This run uses the ASAP7 PDK with modified .lib files. The gates' delay, capacitance and power values were changed, so the results differ from those of the original ASAP7. The other PDK files (.lef, .gds, wire RC) are unchanged.

File: src/rtl/alu_8bit.sv
// alu_8bit: registered 8-bit ALU with eight operations and optional status flags.
// The flag logic and flag registers exist only when ALU_STATUS_FLAGS_EN is defined.
// Without it, c8_o/v8_o/z8_o/n8_o are tied to 0 and y8_o behaves the same.
// Reset is synchronous and active-high, and it clears every output register.
module alu_8bit #(
  parameter int DATA_WIDTH = 8
) (
  input  logic                  clk_i,
  input  logic                  rst_i,
  input  logic [DATA_WIDTH-1:0] a8_i,
  input  logic [DATA_WIDTH-1:0] b8_i,
  input  logic [3:0]            f8_i,
  output logic [DATA_WIDTH-1:0] y8_o,
  output logic                  c8_o,
  output logic                  v8_o,
  output logic                  z8_o,
  output logic                  n8_o
);

  localparam logic [3:0] ALL_ZERO         = 4'b0000;
  localparam logic [3:0] OUTPUT_A         = 4'b0001;
  localparam logic [3:0] OUTPUT_NOT_A     = 4'b0010;
  localparam logic [3:0] OUTPUT_A_AND_B   = 4'b0011;
  localparam logic [3:0] OUTPUT_A_OR_B    = 4'b0100;
  localparam logic [3:0] OUTPUT_A_XOR_B   = 4'b0101;
  localparam logic [3:0] OUTPUT_A_PLUS_B  = 4'b0110;
  localparam logic [3:0] OUTPUT_B_MINUS_A = 4'b0111;

  logic [DATA_WIDTH-1:0] addY;
  logic [DATA_WIDTH-1:0] subY;
  logic [DATA_WIDTH-1:0] y_d;
  logic [DATA_WIDTH-1:0] y_q;

`ifdef ALU_STATUS_FLAGS_EN
  // The adders are 9 bits wide so the carry-out is available for the C flag
  logic [DATA_WIDTH:0] addSum;
  logic [DATA_WIDTH:0] subSum;
  logic c_d, v_d, z_d, n_d;
  logic c_q, v_q, z_q, n_q;

  assign addSum = {1'b0, a8_i} + {1'b0, b8_i};
  assign subSum = {1'b0, b8_i} + {1'b0, ~a8_i} + {{DATA_WIDTH{1'b0}}, 1'b1};
  assign addY   = addSum[DATA_WIDTH-1:0];
  assign subY   = subSum[DATA_WIDTH-1:0];
`else
  // In the flagless build the carry-out is not needed, so the adders stay at the data width
  assign addY = a8_i + b8_i;
  assign subY = b8_i + ~a8_i + {{(DATA_WIDTH-1){1'b0}}, 1'b1};
`endif

  // Select the result for the current opcode; reserved codes give zero
  always_comb begin
    y_d = '0;
    case (f8_i)
      ALL_ZERO:         y_d = '0;
      OUTPUT_A:         y_d = a8_i;
      OUTPUT_NOT_A:     y_d = ~a8_i;
      OUTPUT_A_AND_B:   y_d = a8_i & b8_i;
      OUTPUT_A_OR_B:    y_d = a8_i | b8_i;
      OUTPUT_A_XOR_B:   y_d = a8_i ^ b8_i;
      OUTPUT_A_PLUS_B:  y_d = addY;
      OUTPUT_B_MINUS_A: y_d = subY;
      default:          y_d = '0;
    endcase
  end

  // Capture the result on every edge; reset overrides the opcode
  always_ff @(posedge clk_i) begin
    if (rst_i) begin
      y_q <= '0;
    end else begin
      y_q <= y_d;
    end
  end

  assign y8_o = y_q;

`ifdef ALU_STATUS_FLAGS_EN
  // Derive the flags. Carry and overflow come only from add/subtract.
  // Reserved codes force every flag to 0, even though Y is 0 for them.
  always_comb begin
    c_d = 1'b0;
    v_d = 1'b0;
    z_d = 1'b0;
    n_d = 1'b0;
    if (!f8_i[3]) begin
      z_d = (y_d == '0);
      n_d = y_d[DATA_WIDTH-1];
      if (f8_i == OUTPUT_A_PLUS_B) begin
        c_d = addSum[DATA_WIDTH];
        v_d = (a8_i[DATA_WIDTH-1] == b8_i[DATA_WIDTH-1]) &&
              (addSum[DATA_WIDTH-1] != a8_i[DATA_WIDTH-1]);
      end else if (f8_i == OUTPUT_B_MINUS_A) begin
        c_d = subSum[DATA_WIDTH];
        v_d = (b8_i[DATA_WIDTH-1] == ~a8_i[DATA_WIDTH-1]) &&
              (subSum[DATA_WIDTH-1] != b8_i[DATA_WIDTH-1]);
      end
    end
  end

  // Capture the flags alongside the result; reset clears them
  always_ff @(posedge clk_i) begin
    if (rst_i) begin
      c_q <= 1'b0;
      v_q <= 1'b0;
      z_q <= 1'b0;
      n_q <= 1'b0;
    end else begin
      c_q <= c_d;
      v_q <= v_d;
      z_q <= z_d;
      n_q <= n_d;
    end
  end

  assign c8_o = c_q;
  assign v8_o = v_q;
  assign z8_o = z_q;
  assign n8_o = n_q;
`else
  assign c8_o = 1'b0;
  assign v8_o = 1'b0;
  assign z8_o = 1'b0;
  assign n8_o = 1'b0;
`endif

endmodule

File: config.mk
export PLATFORM = asap7
export DESIGN_NAME = alu_8bit
export DESIGN_NICKNAME = d
export VERILOG_FILES = /design/src/rtl/alu_8bit.sv
export SDC_FILE = /design/constraint.sdc
export NUM_CORES = 1
export LEC_CHECK = 0
export BUFFER_PORTS_ARGS = -buffer_cell BUFx4_ASAP7_75t_R
export CORE_ASPECT_RATIO = 0.6
export CORE_MARGIN = 1
export CORE_UTILIZATION = 35
export CORNER = TC
export CTS_CLUSTER_SIZE = 25
export DETAILED_ROUTE_END_ITERATION = 8
export PLACE_DENSITY_LB_ADDON = 0.1
export SYNTH_ARGS = -nofsm -noshare
export SYNTH_HDL_FRONTEND = slang
export SYNTH_SLANG_ARGS = --single-unit
export TC_NLDM_LIB_FILES = /design/modified/asap7sc7p5t_AO_RVT_TT_nldm_211120.lib /design/modified/asap7sc7p5t_INVBUF_RVT_TT_nldm_220122.lib /design/modified/asap7sc7p5t_OA_RVT_TT_nldm_211120.lib /design/modified/asap7sc7p5t_SIMPLE_RVT_TT_nldm_211120.lib /design/modified/asap7sc7p5t_SEQ_RVT_TT_nldm_220123.lib
File: constraint.sdc
# times in ps, capacitances in fF
create_clock -name clk_i -period 330 [get_ports clk_i]
set_input_delay 49.5 -clock clk_i [delete_from_list [all_inputs] [get_ports clk_i]]
set_output_delay 49.5 -clock clk_i [all_outputs]
set_load 5 [all_outputs]
File: asap7_excerpts/config.mk
# Excerpt of asap7/config.mk
# A value set with ?= is a default, which the design's own settings replace.
export DONT_USE_CELLS          = *x1p*_ASAP7* *xp*_ASAP7*
export DONT_USE_CELLS          += SDF* ICG*
export IO_PLACER_H             ?= M4
export IO_PLACER_V             ?= M5
export MIN_ROUTING_LAYER       ?= M2
export MIN_CLK_ROUTING_LAYER   ?= M4
export MAX_ROUTING_LAYER       ?= M7
File: asap7_excerpts/tech.lef
# Excerpt of asap7/lef/asap7_tech_1x_201209.lef
LAYER M1
  TYPE ROUTING ;
  DIRECTION VERTICAL ;
  PITCH 0.036 ;
  WIDTH 0.018 ;
END M1
LAYER M2
  TYPE ROUTING ;
  DIRECTION HORIZONTAL ;
  WIDTH 0.018 ;
  PITCH 0.045 0.036 ;
END M2
LAYER M3
  TYPE ROUTING ;
  DIRECTION VERTICAL ;
  PITCH 0.036 ;
  WIDTH 0.018 ;
END M3
LAYER M4
  TYPE ROUTING ;
  DIRECTION HORIZONTAL ;
  PITCH 0.048 ;
  WIDTH 0.024 ;
END M4
LAYER M5
  TYPE ROUTING ;
  DIRECTION VERTICAL ;
  PITCH 0.048 ;
  WIDTH 0.024 ;
END M5
LAYER M6
  TYPE ROUTING ;
  DIRECTION HORIZONTAL ;
  PITCH 0.064 ;
  WIDTH 0.032 ;
END M6
LAYER M7
  TYPE ROUTING ;
  DIRECTION VERTICAL ;
  PITCH 0.064 ;
  WIDTH 0.032 ;
  TYPE ROUTING ;
  DIRECTION VERTICAL ;
END M7
# Excerpt of asap7/lef/asap7sc7p5t_28_R_1x_220121a.lef
SITE asap7sc7p5t
  CLASS CORE ;
  SIZE 0.054 BY 0.270 ;
END asap7sc7p5t
File: asap7_excerpts/setRC.tcl
# Excerpt of asap7/setRC.tcl
# Resistance in kohm and capacitance in fF, per um of wire. Final timing uses extracted values instead.
set_layer_rc -layer M2 -resistance 4.62311E-02 -capacitance 1.84542E-01
set_layer_rc -layer M3 -resistance 3.63251E-02 -capacitance 1.53955E-01
set_layer_rc -layer M4 -resistance 2.03083E-02 -capacitance 1.89434E-01
set_layer_rc -layer M5 -resistance 1.93005E-02 -capacitance 1.71593E-01
set_layer_rc -layer M6 -resistance 1.18619E-02 -capacitance 1.76146E-01
set_layer_rc -layer M7 -resistance 1.25311E-02 -capacitance 1.47030E-01
set_wire_rc -signal -resistance 3.23151E-02 -capacitance 1.73323E-01
set_wire_rc -clock -resistance 5.13971E-02 -capacitance 1.44549E-01
File: asap7_excerpts/modified/cells.lib
/* modified .lib (not the original values) */
/* Excerpt of the modified library that the flow read. Cells: for some kinds of gate, the type with
   the most instances after synthesis (run 1). Some cells of the worst setup path after layout (run
   1) are included. Some of that path's arcs have their delay table, with only the index points near
   the path's slews and loads. Of an arc's conditions, only those that set its delay on the path are
   kept. Further tables are examples, with their first few index points only. Units and nominal
   conditions, the same in each file, are given once. Other cells, attributes and tables are
   omitted. */
/* /design/modified/asap7sc7p5t_AO_RVT_TT_nldm_211120.lib (modified) */
library (asap7sc7p5t_AO_RVT_TT_nldm_211120) {
  delay_model : table_lookup;
  capacitive_load_unit (1,ff);
  leakage_power_unit : "1pW";
  time_unit : "1ps";
  voltage_unit : "1V";
  nom_voltage : 0.7;
  lu_table_template (delay_template_7x7_x1) {
    variable_1 : input_net_transition;
    variable_2 : total_output_net_capacitance;
  }
  cell (AO21x1_ASAP7_75t_R) {
    area : 0.08748;
    leakage_power () {
      value : 82.5064;
    }
    pin (Y) {
      direction : output;
      function : "(A1 * A2) + (B)";
      max_capacitance : 46.08;
    }
    pin (A1) {
      direction : input;
      capacitance : 0.556025;
      rise_capacitance : 0.556025;
      fall_capacitance : 0.547479;
    }
    pin (A2) {
      direction : input;
      capacitance : 0.57002;
      rise_capacitance : 0.57002;
      fall_capacitance : 0.56961;
    }
    pin (B) {
      direction : input;
      capacitance : 0.570737;
      rise_capacitance : 0.56451;
      fall_capacitance : 0.570737;
    }
  }
  cell (AO221x1_ASAP7_75t_R) {
    area : 0.1458;
    pin (Y) {
      direction : output;
      function : "(A1 * A2) + (B1 * B2) + (C)";
      max_capacitance : 46.08;
      timing () {
        related_pin : "B1";
        timing_sense : positive_unate;
        timing_type : combinational;
        when : "(A1 * !A2 * B2 * !C)";
        cell_fall (delay_template_7x7_x1) {
          index_1 ("10, 20");
          index_2 ("0.72, 1.44");
          values ( \
            "24.4808, 27.5967", \
            "26.799, 29.9114" \
          );
        }
      }
    }
    pin (A1) {
      direction : input;
      capacitance : 0.47191;
      rise_capacitance : 0.464921;
      fall_capacitance : 0.47191;
    }
    pin (A2) {
      direction : input;
      capacitance : 0.437606;
      rise_capacitance : 0.435392;
      fall_capacitance : 0.437606;
    }
    pin (B1) {
      direction : input;
      capacitance : 0.517836;
      rise_capacitance : 0.517645;
      fall_capacitance : 0.517836;
    }
    pin (B2) {
      direction : input;
      capacitance : 0.484954;
      rise_capacitance : 0.484954;
      fall_capacitance : 0.479405;
    }
    pin (C) {
      direction : input;
      capacitance : 0.481658;
      rise_capacitance : 0.475252;
      fall_capacitance : 0.481658;
    }
  }
}
/* /design/modified/asap7sc7p5t_INVBUF_RVT_TT_nldm_220122.lib (modified) */
library (asap7sc7p5t_INVBUF_RVT_TT_nldm_211120) {
  lu_table_template (delay_template_7x7_x1) {
    variable_1 : input_net_transition;
    variable_2 : total_output_net_capacitance;
  }
  cell (BUFx2_ASAP7_75t_R) {
    area : 0.0729;
    leakage_power () {
      value : 106.412;
    }
    pin (Y) {
      direction : output;
      function : "A";
      max_capacitance : 92.16;
    }
    pin (A) {
      direction : input;
      capacitance : 0.502222;
      rise_capacitance : 0.502222;
      fall_capacitance : 0.502176;
    }
  }
  cell (BUFx4_ASAP7_75t_R) {
    area : 0.10206;
    pin (Y) {
      direction : output;
      function : "A";
      max_capacitance : 184.32;
      timing () {
        related_pin : "A";
        timing_sense : positive_unate;
        timing_type : combinational;
        cell_fall (delay_template_7x7_x1) {
          index_1 ("5, 10");
          index_2 ("2.88, 5.76, 11.52");
          values ( \
            "17.8393, 20.3189, 24.357", \
            "18.968, 21.4331, 25.4719" \
          );
        }
      }
    }
    pin (A) {
      direction : input;
      capacitance : 0.506426;
      rise_capacitance : 0.506426;
      fall_capacitance : 0.506278;
    }
  }
  cell (INVx1_ASAP7_75t_R) {
    area : 0.04374;
    leakage_power () {
      value : 23.0215;
    }
    pin (Y) {
      direction : output;
      function : "!A";
      max_capacitance : 46.08;
      timing () {
        related_pin : "A";
        timing_sense : negative_unate;
        timing_type : combinational;
        cell_fall (delay_template_7x7_x1) {
          index_1 ("20, 40, 80");
          index_2 ("1.44, 2.88");
          values ( \
            "13.7755, 18.9538", \
            "18.3573, 25.3207", \
            "24.4294, 34.1925" \
          );
        }
      }
    }
    pin (A) {
      direction : input;
      capacitance : 0.644725;
      rise_capacitance : 0.644725;
      fall_capacitance : 0.644433;
    }
  }
}
/* /design/modified/asap7sc7p5t_OA_RVT_TT_nldm_211120.lib (modified) */
library (asap7sc7p5t_OA_RVT_TT_nldm_211120) {
  lu_table_template (delay_template_7x7_x1) {
    variable_1 : input_net_transition;
    variable_2 : total_output_net_capacitance;
  }
  cell (OA211x2_ASAP7_75t_R) {
    area : 0.11664;
    pin (Y) {
      direction : output;
      function : "(A1 * B * C) + (A2 * B * C)";
      max_capacitance : 92.16;
      timing () {
        related_pin : "B";
        timing_sense : positive_unate;
        timing_type : combinational;
        when : "(A1 * A2 * C)";
        cell_fall (delay_template_7x7_x1) {
          index_1 ("5, 10");
          index_2 ("1.44, 2.88");
          values ( \
            "31.581, 35.1892", \
            "33.1519, 36.7903" \
          );
        }
      }
    }
    pin (A1) {
      direction : input;
      capacitance : 0.453926;
      rise_capacitance : 0.449304;
      fall_capacitance : 0.453926;
    }
    pin (A2) {
      direction : input;
      capacitance : 0.480724;
      rise_capacitance : 0.480485;
      fall_capacitance : 0.480724;
    }
    pin (B) {
      direction : input;
      capacitance : 0.366245;
      rise_capacitance : 0.366245;
      fall_capacitance : 0.360421;
    }
    pin (C) {
      direction : input;
      capacitance : 0.376142;
      rise_capacitance : 0.376142;
      fall_capacitance : 0.368146;
    }
  }
  cell (OA21x2_ASAP7_75t_R) {
    area : 0.10206;
    leakage_power () {
      value : 110.25;
    }
    pin (Y) {
      direction : output;
      function : "(A1 * B) + (A2 * B)";
      max_capacitance : 92.16;
    }
    pin (A1) {
      direction : input;
      capacitance : 0.515856;
      rise_capacitance : 0.508845;
      fall_capacitance : 0.515856;
    }
    pin (A2) {
      direction : input;
      capacitance : 0.543949;
      rise_capacitance : 0.543049;
      fall_capacitance : 0.543949;
    }
    pin (B) {
      direction : input;
      capacitance : 0.532568;
      rise_capacitance : 0.532568;
      fall_capacitance : 0.525553;
    }
  }
}
/* /design/modified/asap7sc7p5t_SIMPLE_RVT_TT_nldm_211120.lib (modified) */
library (asap7sc7p5t_SIMPLE_RVT_TT_nldm_211120) {
  lu_table_template (delay_template_7x7_x1) {
    variable_1 : input_net_transition;
    variable_2 : total_output_net_capacitance;
  }
  power_lut_template (power_template_7x7_x1) {
    variable_1 : input_transition_time;
    variable_2 : total_output_net_capacitance;
  }
  cell (AND2x2_ASAP7_75t_R) {
    area : 0.08748;
    leakage_power () {
      value : 119.829;
    }
    pin (Y) {
      direction : output;
      function : "(A * B)";
      max_capacitance : 92.16;
      timing () {
        related_pin : "A";
        timing_sense : positive_unate;
        timing_type : combinational;
        cell_fall (delay_template_7x7_x1) {
          index_1 ("5, 10");
          index_2 ("1.44, 2.88");
          values ( \
            "12.5949, 14.5681", \
            "13.6868, 15.7208" \
          );
        }
      }
    }
    pin (A) {
      direction : input;
      capacitance : 0.401161;
      rise_capacitance : 0.401161;
      fall_capacitance : 0.390185;
    }
    pin (B) {
      direction : input;
      capacitance : 0.436847;
      rise_capacitance : 0.436601;
      fall_capacitance : 0.436847;
    }
  }
  cell (FAx1_ASAP7_75t_R) {
    area : 0.20412;
    pin (CON) {
      direction : output;
      function : "(!A * !B) + (!A * !CI) + (!B * !CI)";
      max_capacitance : 46.08;
      timing () {
        related_pin : "CI";
        timing_sense : negative_unate;
        timing_type : combinational;
        when : "(!A * B)";
        cell_rise (delay_template_7x7_x1) {
          index_1 ("5, 10, 20, 40");
          index_2 ("0.72, 1.44, 2.88, 5.76");
          values ( \
            "13.7116, 18.0255, 26.4771, 43.2184", \
            "14.8535, 19.1494, 27.608, 44.5063", \
            "17.0868, 21.4473, 29.8943, 46.7628", \
            "21.8172, 26.3321, 34.7831, 51.5451" \
          );
        }
      }
    }
    pin (SN) {
      direction : output;
      function : "(A * B * !CI) + (A * !B * CI) + (!A * B * CI) + (!A * !B * !CI)";
      max_capacitance : 46.08;
    }
    pin (A) {
      direction : input;
      capacitance : 1.91831;
      rise_capacitance : 1.91445;
      fall_capacitance : 1.91831;
    }
    pin (B) {
      direction : input;
      capacitance : 2.09655;
      rise_capacitance : 2.09565;
      fall_capacitance : 2.09655;
    }
    pin (CI) {
      direction : input;
      capacitance : 1.56918;
      rise_capacitance : 1.56692;
      fall_capacitance : 1.56918;
    }
  }
  cell (MAJx2_ASAP7_75t_R) {
    area : 0.13122;
    leakage_power () {
      value : 100.287;
    }
    pin (Y) {
      direction : output;
      function : "(A * B) + (A * C) + (B * C)";
      max_capacitance : 92.16;
    }
    pin (A) {
      direction : input;
      capacitance : 0.627499;
      rise_capacitance : 0.627117;
      fall_capacitance : 0.627499;
    }
    pin (B) {
      direction : input;
      capacitance : 1.1841;
      rise_capacitance : 1.17471;
      fall_capacitance : 1.1841;
    }
    pin (C) {
      direction : input;
      capacitance : 1.00696;
      rise_capacitance : 1.00696;
      fall_capacitance : 1.00609;
    }
  }
  cell (NAND2x1_ASAP7_75t_R) {
    area : 0.08748;
    leakage_power () {
      value : 50.1795;
    }
    pin (Y) {
      direction : output;
      function : "(!A) + (!B)";
      max_capacitance : 46.08;
      timing () {
        related_pin : "A";
        timing_sense : negative_unate;
        timing_type : combinational;
        cell_rise (delay_template_7x7_x1) {
          index_1 ("5, 10");
          index_2 ("0.72, 1.44, 2.88");
          values ( \
            "8.61299, 11.0733, 15.8719", \
            "10.0368, 12.5778, 17.3604" \
          );
        }
      }
      internal_power () {
        related_pin : "B";
        rise_power (power_template_7x7_x1) {
          index_1 ("5, 10");
          index_2 ("0.72, 1.44");
          values ( \
            "0.16675, 0.173383", \
            "0.16019, 0.165387" \
          );
        }
      }
    }
    pin (A) {
      direction : input;
      capacitance : 1.00999;
      rise_capacitance : 1.00999;
      fall_capacitance : 0.97305;
    }
    pin (B) {
      direction : input;
      capacitance : 1.01014;
      rise_capacitance : 1.00862;
      fall_capacitance : 1.01014;
    }
  }
  cell (NOR2x1_ASAP7_75t_R) {
    area : 0.08748;
    leakage_power () {
      value : 32.8251;
    }
    pin (Y) {
      direction : output;
      function : "(!A * !B)";
      max_capacitance : 46.08;
      timing () {
        related_pin : "A";
        timing_sense : negative_unate;
        timing_type : combinational;
        cell_rise (delay_template_7x7_x1) {
          index_1 ("5, 10, 20");
          index_2 ("0.72, 1.44");
          values ( \
            "7.88173, 10.2644", \
            "9.15863, 11.5601", \
            "11.186, 13.8582" \
          );
        }
      }
    }
    pin (A) {
      direction : input;
      capacitance : 1.13154;
      rise_capacitance : 1.08903;
      fall_capacitance : 1.13154;
    }
    pin (B) {
      direction : input;
      capacitance : 1.14941;
      rise_capacitance : 1.14941;
      fall_capacitance : 1.14662;
    }
  }
  cell (OR3x1_ASAP7_75t_R) {
    area : 0.08748;
    leakage_power () {
      value : 74.0899;
    }
    pin (Y) {
      direction : output;
      function : "(A) + (B) + (C)";
      max_capacitance : 46.08;
      timing () {
        related_pin : "A";
        timing_sense : positive_unate;
        timing_type : combinational;
        cell_rise (delay_template_7x7_x1) {
          index_1 ("5, 10");
          index_2 ("0.72, 1.44, 2.88");
          values ( \
            "9.18024, 11.2918, 15.3047", \
            "10.3365, 12.4441, 16.4633" \
          );
        }
      }
    }
    pin (A) {
      direction : input;
      capacitance : 0.473207;
      rise_capacitance : 0.473207;
      fall_capacitance : 0.47153;
    }
    pin (B) {
      direction : input;
      capacitance : 0.44245;
      rise_capacitance : 0.433394;
      fall_capacitance : 0.44245;
    }
    pin (C) {
      direction : input;
      capacitance : 0.442678;
      rise_capacitance : 0.432778;
      fall_capacitance : 0.442678;
    }
  }
  cell (TIELOx1_ASAP7_75t_R) {
    area : 0.04374;
    leakage_power () {
      value : 1.14236;
    }
    pin (L) {
      direction : output;
      function : "0";
    }
  }
  cell (XNOR2x1_ASAP7_75t_R) {
    area : 0.17496;
    pin (Y) {
      direction : output;
      function : "(A * B) + (!A * !B)";
      max_capacitance : 46.08;
      timing () {
        related_pin : "B";
        timing_sense : positive_unate;
        timing_type : combinational;
        when : "A";
        cell_fall (delay_template_7x7_x1) {
          index_1 ("5, 10, 20, 40");
          index_2 ("0.72, 1.44");
          values ( \
            "18.0447, 20.5924", \
            "19.9431, 22.4607", \
            "23.6038, 26.1254", \
            "29.6356, 32.2037" \
          );
        }
      }
    }
    pin (A) {
      direction : input;
      capacitance : 1.50436;
      rise_capacitance : 1.4715;
      fall_capacitance : 1.50436;
    }
    pin (B) {
      direction : input;
      capacitance : 1.50119;
      rise_capacitance : 1.49039;
      fall_capacitance : 1.50119;
    }
  }
  cell (XNOR2x2_ASAP7_75t_R) {
    area : 0.16038;
    leakage_power () {
      value : 104.076;
    }
    pin (Y) {
      direction : output;
      function : "(A * B) + (!A * !B)";
      max_capacitance : 92.16;
      internal_power () {
        related_pin : "B";
        when : "!A";
        rise_power (power_template_7x7_x1) {
          index_1 ("5, 10");
          index_2 ("1.44, 2.88");
          values ( \
            "0.558248, 0.567183", \
            "0.553734, 0.562299" \
          );
        }
      }
    }
    pin (A) {
      direction : input;
      capacitance : 0.962928;
      rise_capacitance : 0.958709;
      fall_capacitance : 0.962928;
    }
    pin (B) {
      direction : input;
      capacitance : 0.930945;
      rise_capacitance : 0.930945;
      fall_capacitance : 0.827412;
    }
  }
}
/* /design/modified/asap7sc7p5t_SEQ_RVT_TT_nldm_220123.lib (modified) */
library (asap7sc7p5t_SEQ_RVT_TT_nldm_220123) {
  lu_table_template (delay_template_7x7) {
    variable_1 : input_net_transition;
    variable_2 : total_output_net_capacitance;
  }
  power_lut_template (passive_power_template_7x1) {
    variable_1 : input_transition_time;
  }
  cell (DFFHQNx1_ASAP7_75t_R) {
    area : 0.2916;
    leakage_power () {
      value : 165.411;
    }
    pin (QN) {
      direction : output;
      function : "IQN";
      max_capacitance : 46.08;
      timing () {
        related_pin : "CLK";
        timing_sense : non_unate;
        timing_type : rising_edge;
        cell_rise (delay_template_7x7) {
          index_1 ("5, 10");
          index_2 ("0.72, 1.44");
          values ( \
            "49.2299, 54.3464", \
            "51.0419, 56.1642" \
          );
        }
      }
    }
    pin (CLK) {
      direction : input;
      capacitance : 0.52221;
      rise_capacitance : 0.521914;
      fall_capacitance : 0.52221;
      internal_power () {
        when : "(!D * !QN)";
        fall_power (passive_power_template_7x1) {
          index_1 ("5, 10, 20");
          values ( \
            "0.579575, 0.576109, 0.570151" \
          );
        }
      }
    }
    pin (D) {
      direction : input;
      capacitance : 0.614704;
      rise_capacitance : 0.614704;
      fall_capacitance : 0.611277;
    }
    ff (IQN,IQNN) {
      clocked_on : "CLK";
      next_state : "!D";
    }
  }
}
(results with the modified .lib)
== The excerpt's cells in the synthesized netlist (run 1) ==
Cells by type
  INVx1: number 29, total area 1.268 µm²
  NAND2x1: number 18, total area 1.575 µm²
  AO21x1: number 15, total area 1.312 µm²
  OA21x2: number 12, total area 1.225 µm²
  BUFx2: number 11, total area 0.802 µm²
  XNOR2x2: number 10, total area 1.604 µm²
  OA211x2: number 10, total area 1.166 µm²
  MAJx2: number 9, total area 1.181 µm²
  AND2x2: number 9, total area 0.787 µm²
  DFFHQNx1: number 8, total area 2.333 µm²
  NOR2x1: number 6, total area 0.525 µm²
  OR3x1: number 5, total area 0.437 µm²
  AO221x1: number 4, total area 0.583 µm²
  FAx1: number 3, total area 0.612 µm²
  XNOR2x1: number 3, total area 0.525 µm²
  TIELOx1: number 1, total area 0.044 µm²
  other types (23): number 49, total area 6.080 µm²
  all cells: number 202, total area 22.060 µm²

== Slew, load and delay along the final worst setup path (run 1) ==
With extracted wires. A load is pins plus wire; the timer also models wire resistance, so a delay can differ from the table's value at that load.
Launch
  path kind: input port to flip-flop
  input arrival: 49.5 ps
Arc by arc
  BUFx4: arc A->Y, edge in and out fall->fall, input wire delay 0.0 ps, slew at the input 0.1 ps, load 2.50 fF, cell delay 16.3 ps
  AND2x2: arc A->Y, edge in and out fall->fall, input wire delay 0.3 ps, slew at the input 8.6 ps, load 1.78 fF, cell delay 13.8 ps
  FAx1: arc CI->CON, edge in and out fall->rise, input wire delay 0.1 ps, slew at the input 7.1 ps, load 1.87 fF, cell delay 20.9 ps
  INVx1: arc A->Y, edge in and out rise->fall, input wire delay 0.2 ps, slew at the input 38.1 ps, load 1.60 fF, cell delay 18.6 ps
  FAx1: arc CI->CON, edge in and out fall->rise, input wire delay 0.1 ps, slew at the input 20.7 ps, load 2.34 fF, cell delay 26.8 ps
  OAI21x1: arc B->Y, edge in and out rise->fall, input wire delay 0.2 ps, slew at the input 44.0 ps, load 1.25 fF, cell delay 17.1 ps
  AO221x1: arc B1->Y, edge in and out fall->fall, input wire delay 0.1 ps, slew at the input 18.6 ps, load 0.45 fF, cell delay 25.3 ps
  OA211x2: arc B->Y, edge in and out fall->fall, input wire delay 0.0 ps, slew at the input 8.8 ps, load 1.56 fF, cell delay 33.0 ps
  XNOR2x1: arc B->Y, edge in and out fall->fall, input wire delay 0.1 ps, slew at the input 14.2 ps, load 0.64 fF, cell delay 21.2 ps
  AO22x2: arc A2->Y, edge in and out fall->fall, input wire delay 0.0 ps, slew at the input 11.9 ps, load 1.07 fF, cell delay 23.3 ps
  OA31x2: arc A3->Y, edge in and out fall->fall, input wire delay 0.1 ps, slew at the input 9.8 ps, load 0.66 fF, cell delay 20.6 ps
End of the path
  data arrival time: 288.1 ps
  required time: 348.7 ps
  slack: 60.6 ps

(results with the modified .lib)
==> results of run 1 <==
## synthesized netlist by cell type, types with 2 or more instances
library cell  count
AND2x2            9
AND3x1            7
AND4x1            7
AO21x1           15
AO221x1           4
AO22x1            2
AOI211x1          3
AOI21x1           3
BUFx2            11
BUFx6f            4
DFFHQNx1          8
FAx1              3
INVx1            29
INVx2             3
MAJx2             9
NAND2x1          18
NOR2x1            6
OA211x2          10
OA21x2           12
OAI21x1           3
OR2x2             2
OR3x1             5
XNOR2x1           3
XNOR2x2          10
XOR2x2            2
## worst max-delay path: cells and delay by family
| family | cells | cell delay [ps] |
|---|---|---|
| xor+xnor | 1 | 21 |
| buf+inv | 2 | 35 |
| compound gates | 5 | 119 |
| simple gates | 1 | 14 |
| fa+ha+maj | 2 | 48 |
## cell type report
class                   instances  area [um^2]  area share
well taps                      44        1.283     0.05173
inverters                      32        1.443     0.05820
tie cells                       4       0.1750    0.007055
multi-input cells             143        16.39      0.6608
flip-flops and latches          8        2.333     0.09406
repair buffers                 29        2.960      0.1193
clock buffers                   3       0.2187    0.008818
## kinds of logic after synthesis
group,synth area share
buf+inv,0.1494
flops,0.1058
simple gates,0.2313
compound gates,0.3192
other cells,0.001983
xor+xnor,0.1110
fa+ha+maj,0.08130
## power breakdown
part | switching [mW] | internal [mW]
Clock | 0.00883 | 0.0103
Sequential | 0.000266 | 0.0309
Combinational | 0.0380 | 0.0408
## placed cells by master, fill, tap and decap left out, drive strengths merged
cell | Yosys | layout
AOI22 | 1 | 1
OR4 | 1 | 1
NAND2 | 18 | 18
OAI22 | 1 | 1
DFFHQN | 8 | 8
OA22 | 1 | 1
BUF | 18 | 32
AOI211 | 3 | 3
OA21 | 12 | 12
TIELO | 1 | 4
OA31 | 1 | 1
OR2 | 3 | 3
OA211 | 10 | 10
OA222 | 1 | 1
AND2 | 9 | 9
AOI21 | 3 | 3
OAI21 | 3 | 3
XNOR2 | 13 | 13
INV | 32 | 32
AO21 | 15 | 15
OR3 | 5 | 5
AO221 | 4 | 4
MAJ | 9 | 9
AND4 | 7 | 7
XOR2 | 2 | 2
AO22 | 3 | 3
OA33 | 1 | 1
AND3 | 7 | 7
FA | 3 | 3
NOR2 | 6 | 6
AO33 | 1 | 1
## through the flow
step	power (mW)	cell area (um^2)
2_1_floorplan	0.09892	22.19
3_3_place_gp	0.1114	24.58
3_5_place_dp	0.1109	24.58
6_report	0.1292	24.80
4_1_cts	0.1299	24.80
5_1_grt	0.1345	24.80
## worst paths after layout
path                 from  cells past startpoint  slack (ps)      end
setup / recovery  a8_i[0]                     11          61  y8_o[7]
hold / removal    f8_i[3]                      3          55  y8_o[5]
## per-layer routing
| metal | GRT usage | up-vias | part of all wire |
|---|---|---|---|
| M4 | 0.01278 | 20 | 0.097 |
| M2 | 0.1598 | 911 | 0.48 |
| M1 | - | 710 | - |
| M3 | 0.09310 | 104 | 0.39 |
| M5 | 0.01696 | 0 | 0.037 |
| M6 | 0 | 0 | 0 |
| M7 | 0 | - | 0 |
==> impl_metrics.csv, run 1 <==
group,metric,value,unit
clock_tree,postCtsHoldBufs,0,
clock_tree,post-cts-setup-buffer-count,0,
sta,fin_crit_sh,0.8164,
clock_tree,clockBufferDepth,2,
placement,dp.cells,260,
sta,hold_viol_final,0,
worst_setup_path,critPathKind,"in -> reg",
sta,rsz0062_at_grt,"no",
placement,dp_hpwl,390.8,um
synthesis,ys_warn_count,1,
cells_and_area,final_nets,246,
clock_tree,cts-root-buf,"BUFx2",
worst_setup_path,crit_arrival,288,ps
placement,gp_congestion,0.5305,
global_route,gr-total-overflow,0,
cells_and_area,largest_register_ffs,8,
synthesis,syn_avg_cell_area,0.1092,um^2
die,die_w,12.25,um
clock_tree,cts_resized,0,
clock_tree,cts_buffers,3,
sta,tns,0,ps
worst_setup_path,crit_slowest_cell,"OA211x2",
die,rows,22,
die,initial_core_util,0.3639,
sta,timing.hold.ws,54.71,ps
routing,via_per_inst,6.635,
clock_tree,htreeDepth,1,
placement,port_buffers,29,
routing,m3WireLength,179,um
global_route,grt_pass1_vias,1587,
placement,place_ws,29.20,ps
cells_and_area,drive_gt1_frac,0.4384,
worst_setup_path,crit_top_cell,"FAx1",
cells_and_area,syn2layout_area_growth,12.42,%
routing,wl_per_cell,1.764,um
routing,drt-total-wl,464,um
clock_tree,cts.sinks,8,
min_path,min_path_type,"in -> reg",
synthesis,async_flop_share,0,
status,status,"completed",
die,dieArea,99.82,um^2
routing,antenna_left,0,
worst_setup_path,cp.required,349,ps
synthesis,synth_top_area_cell,"DFFHQNx1",
global_route,grt_max_degree,18,
cells_and_area,utilization,0.4091,
die,core,60.62,um^2
die,die_y,8.149,um
synthesis,synth_area_leaders,"DFFHQNx1, XNOR2x2, NAND2x1, AO21x1, INVx1",
routing,drc,0,
routing,route.m4.wl,45,um
synthesis,yosys.cell_types.count,39,
power_and_ir_drop,p_leak,13.10,nW
worst_setup_path,path_max_fanout,5,
cells_and_area,fin_cells,263,
routing,num_vias,1745,
power_and_ir_drop,power_density,5208,nW/um^2
synthesis,synth_top_area_share,0.1058,
clock_tree,cts_tree,"built",
routing,drtPass1Iterations,3,
power_and_ir_drop,ir_worst_vdd,2470,uV
global_route,grt_pass1_wl,755,um
die,io_pins,34,
synthesis,syn_inst,202,
routing,first_iter_violations,60,
sta,layout_min_cycle_time,269.4,ps
sta,tightestPinTransition,72.37,ps
worst_setup_path,slowest_delay,33,ps
cells_and_area,nFillCells,328,
clock_tree,path_clk_slew,10,ps
synthesis,synth_seq_area_share,0.1058,
flow_run,drv_cap,0,
sta,fin_ws,60.60,ps
sta,max_freq,3.712,GHz
cells_and_area,num_antenna_cells,0,
worst_setup_path,endpoint_kind,"register",
synthesis,syn_area,22.06,um^2
sta,slew_headroom,0.7738,
sta,finalSetupViolations,0,
routing,wl_m2,221,um
worst_setup_path,path_cells,"BUFx4 -> AND2x2 -> FAx1 -> INVx1 -> FAx1 -> OAI21x1 -> AO221x1 -> OA211x2 -> XNOR2x1 -> AO22x2 -> OA31x2",
synthesis,synth_flop_cell,"DFFHQNx1",
sta,maxSlewViolCount,0,
synthesis,synth_seq_cells,8,
worst_setup_path,start_kind,"primary input",
global_route,grtUsageTotal,0.05776,
Power figures use the tool's default switching activity.
==> inputs of run 2 (changes only) <==
clock period = 240 ps   (was 330 ps; I/O delays follow)
(results with the modified .lib)
==> impl_metrics.csv, run 2 (same netlist as run 1, synthesis figures left out) <==
group,metric,value,unit
sta,slew_headroom,0.8313,
clock_tree,clockBufferDepth,2,
routing,antenna_left,0,
cells_and_area,nFillCells,345,
sta,max_freq,4.060,GHz
power_and_ir_drop,clkPwrFrac,0.137,
clock_tree,path_clk_slew,10,ps
routing,num_vias,1851,
routing,drc,0,
routing,route.m4.wl,52,um
worst_setup_path,path_max_fanout,2,
sta,tightestPinTransition,53.99,ps
sta,finalSetupViolations,1,
status,status,"finished, violations left",
placement,place_ws,-41.95,ps
clock_tree,cts-root-buf,"BUFx2",
sta,hold_viol_final,0,
routing,first_iter_violations,19,
cells_and_area,final_nets,273,
cells_and_area,final_cell_mix,"INVx1, BUFx4, BUFx3, NAND2x1, AO21x1",
sta,maxSlewViolCount,0,
power_and_ir_drop,power_switching,0.06761,mW
cells_and_area,layout_commonest_cell,"INVx1",
sta,fin_ws,-6.331,ps
cells_and_area,utilization,0.4524,
power_and_ir_drop,power_density,7022,nW/um^2
worst_setup_path,crit_arrival,265,ps
worst_setup_path,endpoint_kind,"register",
routing,drt-total-wl,498,um
flow_run,drv_cap,0,
die,die_w,12.25,um
power_and_ir_drop,p_comb_frac,0.640,
worst_setup_path,start_kind,"primary input",
power_and_ir_drop,p_int,0.1250,mW
routing,via_per_inst,6.383,
routing,wl_m2,232,um
die,rows,22,
cells_and_area,largest_register_ffs,8,
clock_tree,postCtsHoldBufs,0,
cells_and_area,num_antenna_cells,0,
sta,layout_min_cycle_time,246.3,ps
placement,dp_hpwl,428.8,um
die,dieArea,99.82,um^2
worst_setup_path,critPathKind,"in -> reg",
clock_tree,cts_tree,"built",
power_and_ir_drop,p_sw_frac,0.3511,
min_path,min_path_type,"in -> reg",
die,core,60.62,um^2
die,io_pins,34,
min_path,hold_path_depth,3,
clock_tree,htreeDepth,1,
routing,drtPass1Iterations,3,
power_and_ir_drop,p_leak,15.83,nW
sta,fin_crit_sh,1.026,
cells_and_area,drive_gt1_frac,0.5000,
placement,gp_congestion,0.5394,
global_route,grtUsageTotal,0.06153,
min_path,min_from,"f8_i[3]",
global_route,gr-total-overflow,0,
worst_setup_path,cp.required,259,ps
sta,rsz0062_at_grt,"yes",
power_and_ir_drop,ir_worst_vdd,3222,uV
routing,highest_layer,"M5",
global_route,grt_max_degree,18,
routing,wl_per_cell,1.717,um
min_path,min_to,"y8_o[5]",
power_and_ir_drop,pwr-share-seq,0.223,
status,violations,"setup timing",
placement,port_buffers,29,
cells_and_area,syn2layout_area_growth,24.32,%
die,initial_core_util,0.3639,
die,die_y,8.149,um
clock_tree,cts_buffers,3,
global_route,grt_pass1_vias,1757,
clock_tree,cts.sinks,8,
routing,m3WireLength,193,um
global_route,grt_pass1_wl,796,um
run 2: cell types whose count changed in the layout (fill, tap and decap cells not counted):
cell	change
BUFx3	+27
AND2x4	+1
BUFx4	-2
AND2x2	-1
BUFx12f	+1
BUFx6f	+1
run 2: cell type report:
type                       count  area (um^2)  share of cell area
inverter                      32        1.443             0.05263
timing repair buffer          56        5.526              0.2015
tie                            4       0.1750            0.006380
tap                           44        1.283             0.04678
sequential                     8        2.333             0.08506
multi-input combinational    143        16.45              0.5997
clock buffer                   3       0.2187            0.007974
run 2: how the worst max path moves through the flow:
stage | from | to | slack (ps)
after global routing | b8_i[0] | y8_o[7] | -12
after detailed placement | a8_i[0] | y8_o[7] | -42
after CTS | b8_i[0] | y8_o[7] | -8
final | b8_i[0] | y8_o[7] | -6
after global placement | a8_i[0] | y8_o[7] | -37
after floorplan | a8_i[0] | y8_o[7] | -19
run 2: power by group through the flow:
stage	combinational (mW)	sequential (mW)	clock (mW)
floorplan	0.0923	0.0438	0
global placement	0.121	0.0438	0
detailed placement	0.121	0.0438	0
CTS	0.124	0.0429	0.0272
global route	0.129	0.0429	0.0286
finish	0.123	0.0429	0.0265
run 2: stage by stage:
step,cells,hold WS [ps],power (mW),setup TNS (ps),cell area (um^2)
2_1_floorplan,205,47.34,0.1360,-20.60,22.19
3_3_place_gp,285,67.18,0.1647,-99.82,26.77
3_5_place_dp,285,67.41,0.1645,-109.0,26.77
4_1_cts,290,39.47,0.1937,-7.891,27.43
5_1_grt,290,39.87,0.2000,-14.53,27.43
6_report,290,39.96,0.1926,-6.331,27.43
run 2: metal layers:
metal	vias to the layer above	track usage
M1	764	-
M2	956	0.1656
M3	109	0.1013
M4	22	0.01558
M5	0	0.01866
M6	0	0
M7	-	0
run 2: what timing repair did:
action	in CTS	in global routing
cloned	0	0
pin swaps	6	8
endpoints found under the hold margin	0	0
setup buffers	2	0
setup endpoints to repair	1	2
resized for setup	6	0
run 2: worst max-delay path: stages:
cell	delay (ps)
BUFx12f	9
AND2x4	11
FAx1	19
INVx1	20
FAx1	28
OAI21x1	17
AO221x1	26
OA211x2	33
XNOR2x1	21
AO22x2	23
OA31x2	20
==> inputs of run 3 (changes only) <==
BUFFER_PORTS_ARGS = not set   (was -buffer_cell BUFx4_ASAP7_75t_R)
DONT_BUFFER_PORTS = 1   (was not set)
(results with the modified .lib)
==> impl_metrics.csv, run 3 (same netlist as run 1, synthesis figures left out) <==
group,metric,value,unit
status,status,"completed",
clock_tree,path_clk_slew,10,ps
sta,rsz0062_at_grt,"no",
flow_run,drv_cap,0,
die,core,60.62,um^2
worst_setup_path,endpoint_kind,"register",
power_and_ir_drop,power_density,7009,nW/um^2
clock_tree,htreeDepth,1,
sta,slew_headroom,0.8259,
sta,tightestPinTransition,55.71,ps
cells_and_area,layout_commonest_cell,"INVx1",
cells_and_area,final_nets,224,
placement,port_buffers,0,
power_and_ir_drop,p_int,0.1051,mW
cells_and_area,drive_gt1_frac,0.3756,
power_and_ir_drop,p_sw_frac,0.3320,
global_route,gr-total-overflow,0,
clock_tree,cts_tree,"built",
placement,dp_hpwl,414.1,um
routing,via_per_inst,7.083,
cells_and_area,fin_cells,241,
global_route,grt_max_degree,18,
power_and_ir_drop,p_comb_frac,0.558,
die,io_pins,34,
power_and_ir_drop,power_switching,0.05225,mW
cells_and_area,utilization,0.3704,
routing,first_iter_violations,51,
clock_tree,post-cts-setup-buffer-count,0,
routing,wl_per_cell,2.054,um
sta,layout_min_cycle_time,232.8,ps
worst_setup_path,startpoint,"a8_i[0]",
clock_tree,cts_resized,0,
routing,drtPass1Iterations,3,
die,die_w,12.25,um
clock_tree,postCtsHoldBufs,0,
sta,max_freq,4.295,GHz
clock_tree,cts-root-buf,"BUFx2",
power_and_ir_drop,ir_worst_vdd,3360,uV
worst_setup_path,cp.required,259,ps
worst_setup_path,endpoint,"y8_o[7]",
routing,antenna_left,0,
placement,dp.cells,238,
placement,gp_congestion,0.5309,
global_route,grt_pass1_vias,1591,
die,dieArea,99.82,um^2
power_and_ir_drop,pwr-share-seq,0.273,
die,initial_core_util,0.3639,
sta,fin_crit_sh,0.9700,
min_path,min_from,"f8_i[3]",
min_path,min_path_type,"in -> reg",
cells_and_area,num_antenna_cells,0,
worst_setup_path,path_max_fanout,5,
worst_setup_path,crit_arrival,252,ps
routing,drt-total-wl,495,um
sta,finalSetupViolations,0,
routing,num_vias,1707,
global_route,grt_pass1_wl,799,um
clock_tree,clockBufferDepth,2,
cells_and_area,syn2layout_area_growth,1.782,%
die,rows,22,
power_and_ir_drop,p_leak,10.42,nW
sta,hold_viol_final,0,
cells_and_area,largest_register_ffs,8,
power_and_ir_drop,clkPwrFrac,0.169,
worst_setup_path,start_kind,"primary input",
clock_tree,cts.sinks,8,
sta,maxSlewViolCount,0,
global_route,grtUsageTotal,0.06181,
worst_setup_path,critPathKind,"in -> reg",
cells_and_area,final_cell_mix,"INVx1, NAND2x1, AO21x1, OA21x2",
routing,drc,0,
die,die_y,8.149,um
clock_tree,cts_buffers,3,
## run 3: changes by cell type in the layout (fill, tap and decap cells not counted), sizes merged
cell	before	now
BUF	59	10
## run 3: through the flow
step	worst slack, ps	hold WS, ps	TNS (ps)	power (mW)	cell area [um^2]
6_report	7.196	23.57	0	0.1574	22.45
2_1_floorplan	-19.13	47.34	-20.60	0.1360	22.19
3_5_place_dp	-24.78	50.33	-31.69	0.1318	22.23
3_3_place_gp	-20.55	49.77	-24.84	0.1318	22.23
4_1_cts	6.235	22.95	0	0.1581	22.45
5_1_grt	1.444	22.96	0	0.1637	22.45
## run 3: final cells by class
type / count / area (um^2)
tie cells: 4 / 0.1750
well taps: 44 / 1.283
clock buffers: 3 / 0.2187
fillers: 330 / 38.17
inverters: 32 / 1.443
multi-input cells: 143 / 16.39
repair buffers: 7 / 0.6124
flip-flops and latches: 8 / 2.333
## run 3: worst min path at each step
stage | end | slack (ps) | cells after the start
floorplan | y8_o[5] | 47 | 2
global placement | y8_o[5] | 50 | 2
detailed placement | y8_o[5] | 50 | 2
CTS | y8_o[5] | 23 | 2
global route | y8_o[5] | 23 | 2
finish | y8_o[5] | 24 | 2
## run 3: routing by layer
layer / GRT usage / routed length, um / vias to the layer above
M2: 0.1601 / 212 / 901
M1: - / - / 666
M3: 0.1031 / 199 / 115
M4: 0.02396 / 65 / 25
M6: 0 / 0 / 0
M5: 0.01527 / 18 / 0
M7: 0 / 0 / -
## run 3: power by group through the flow
stage	Clock, mW	Combinational (mW)	Sequential [mW]
after floorplan	0	0.0923	0.0438
after global placement	0	0.0880	0.0438
after detailed placement	0	0.0879	0.0438
after CTS	0.0270	0.0881	0.0429
after global routing	0.0289	0.0919	0.0429
final	0.0266	0.0879	0.0429
## run 3: worst max-delay path, cell delays in order
cell and delay [ps]:
AND2x2 12, FAx1 19, INVx1 18, FAx1 25
OAI21x1 17, AO221x1 25, OA211x2 33, XNOR2x1 21
AO22x2 23, OA31x2 21
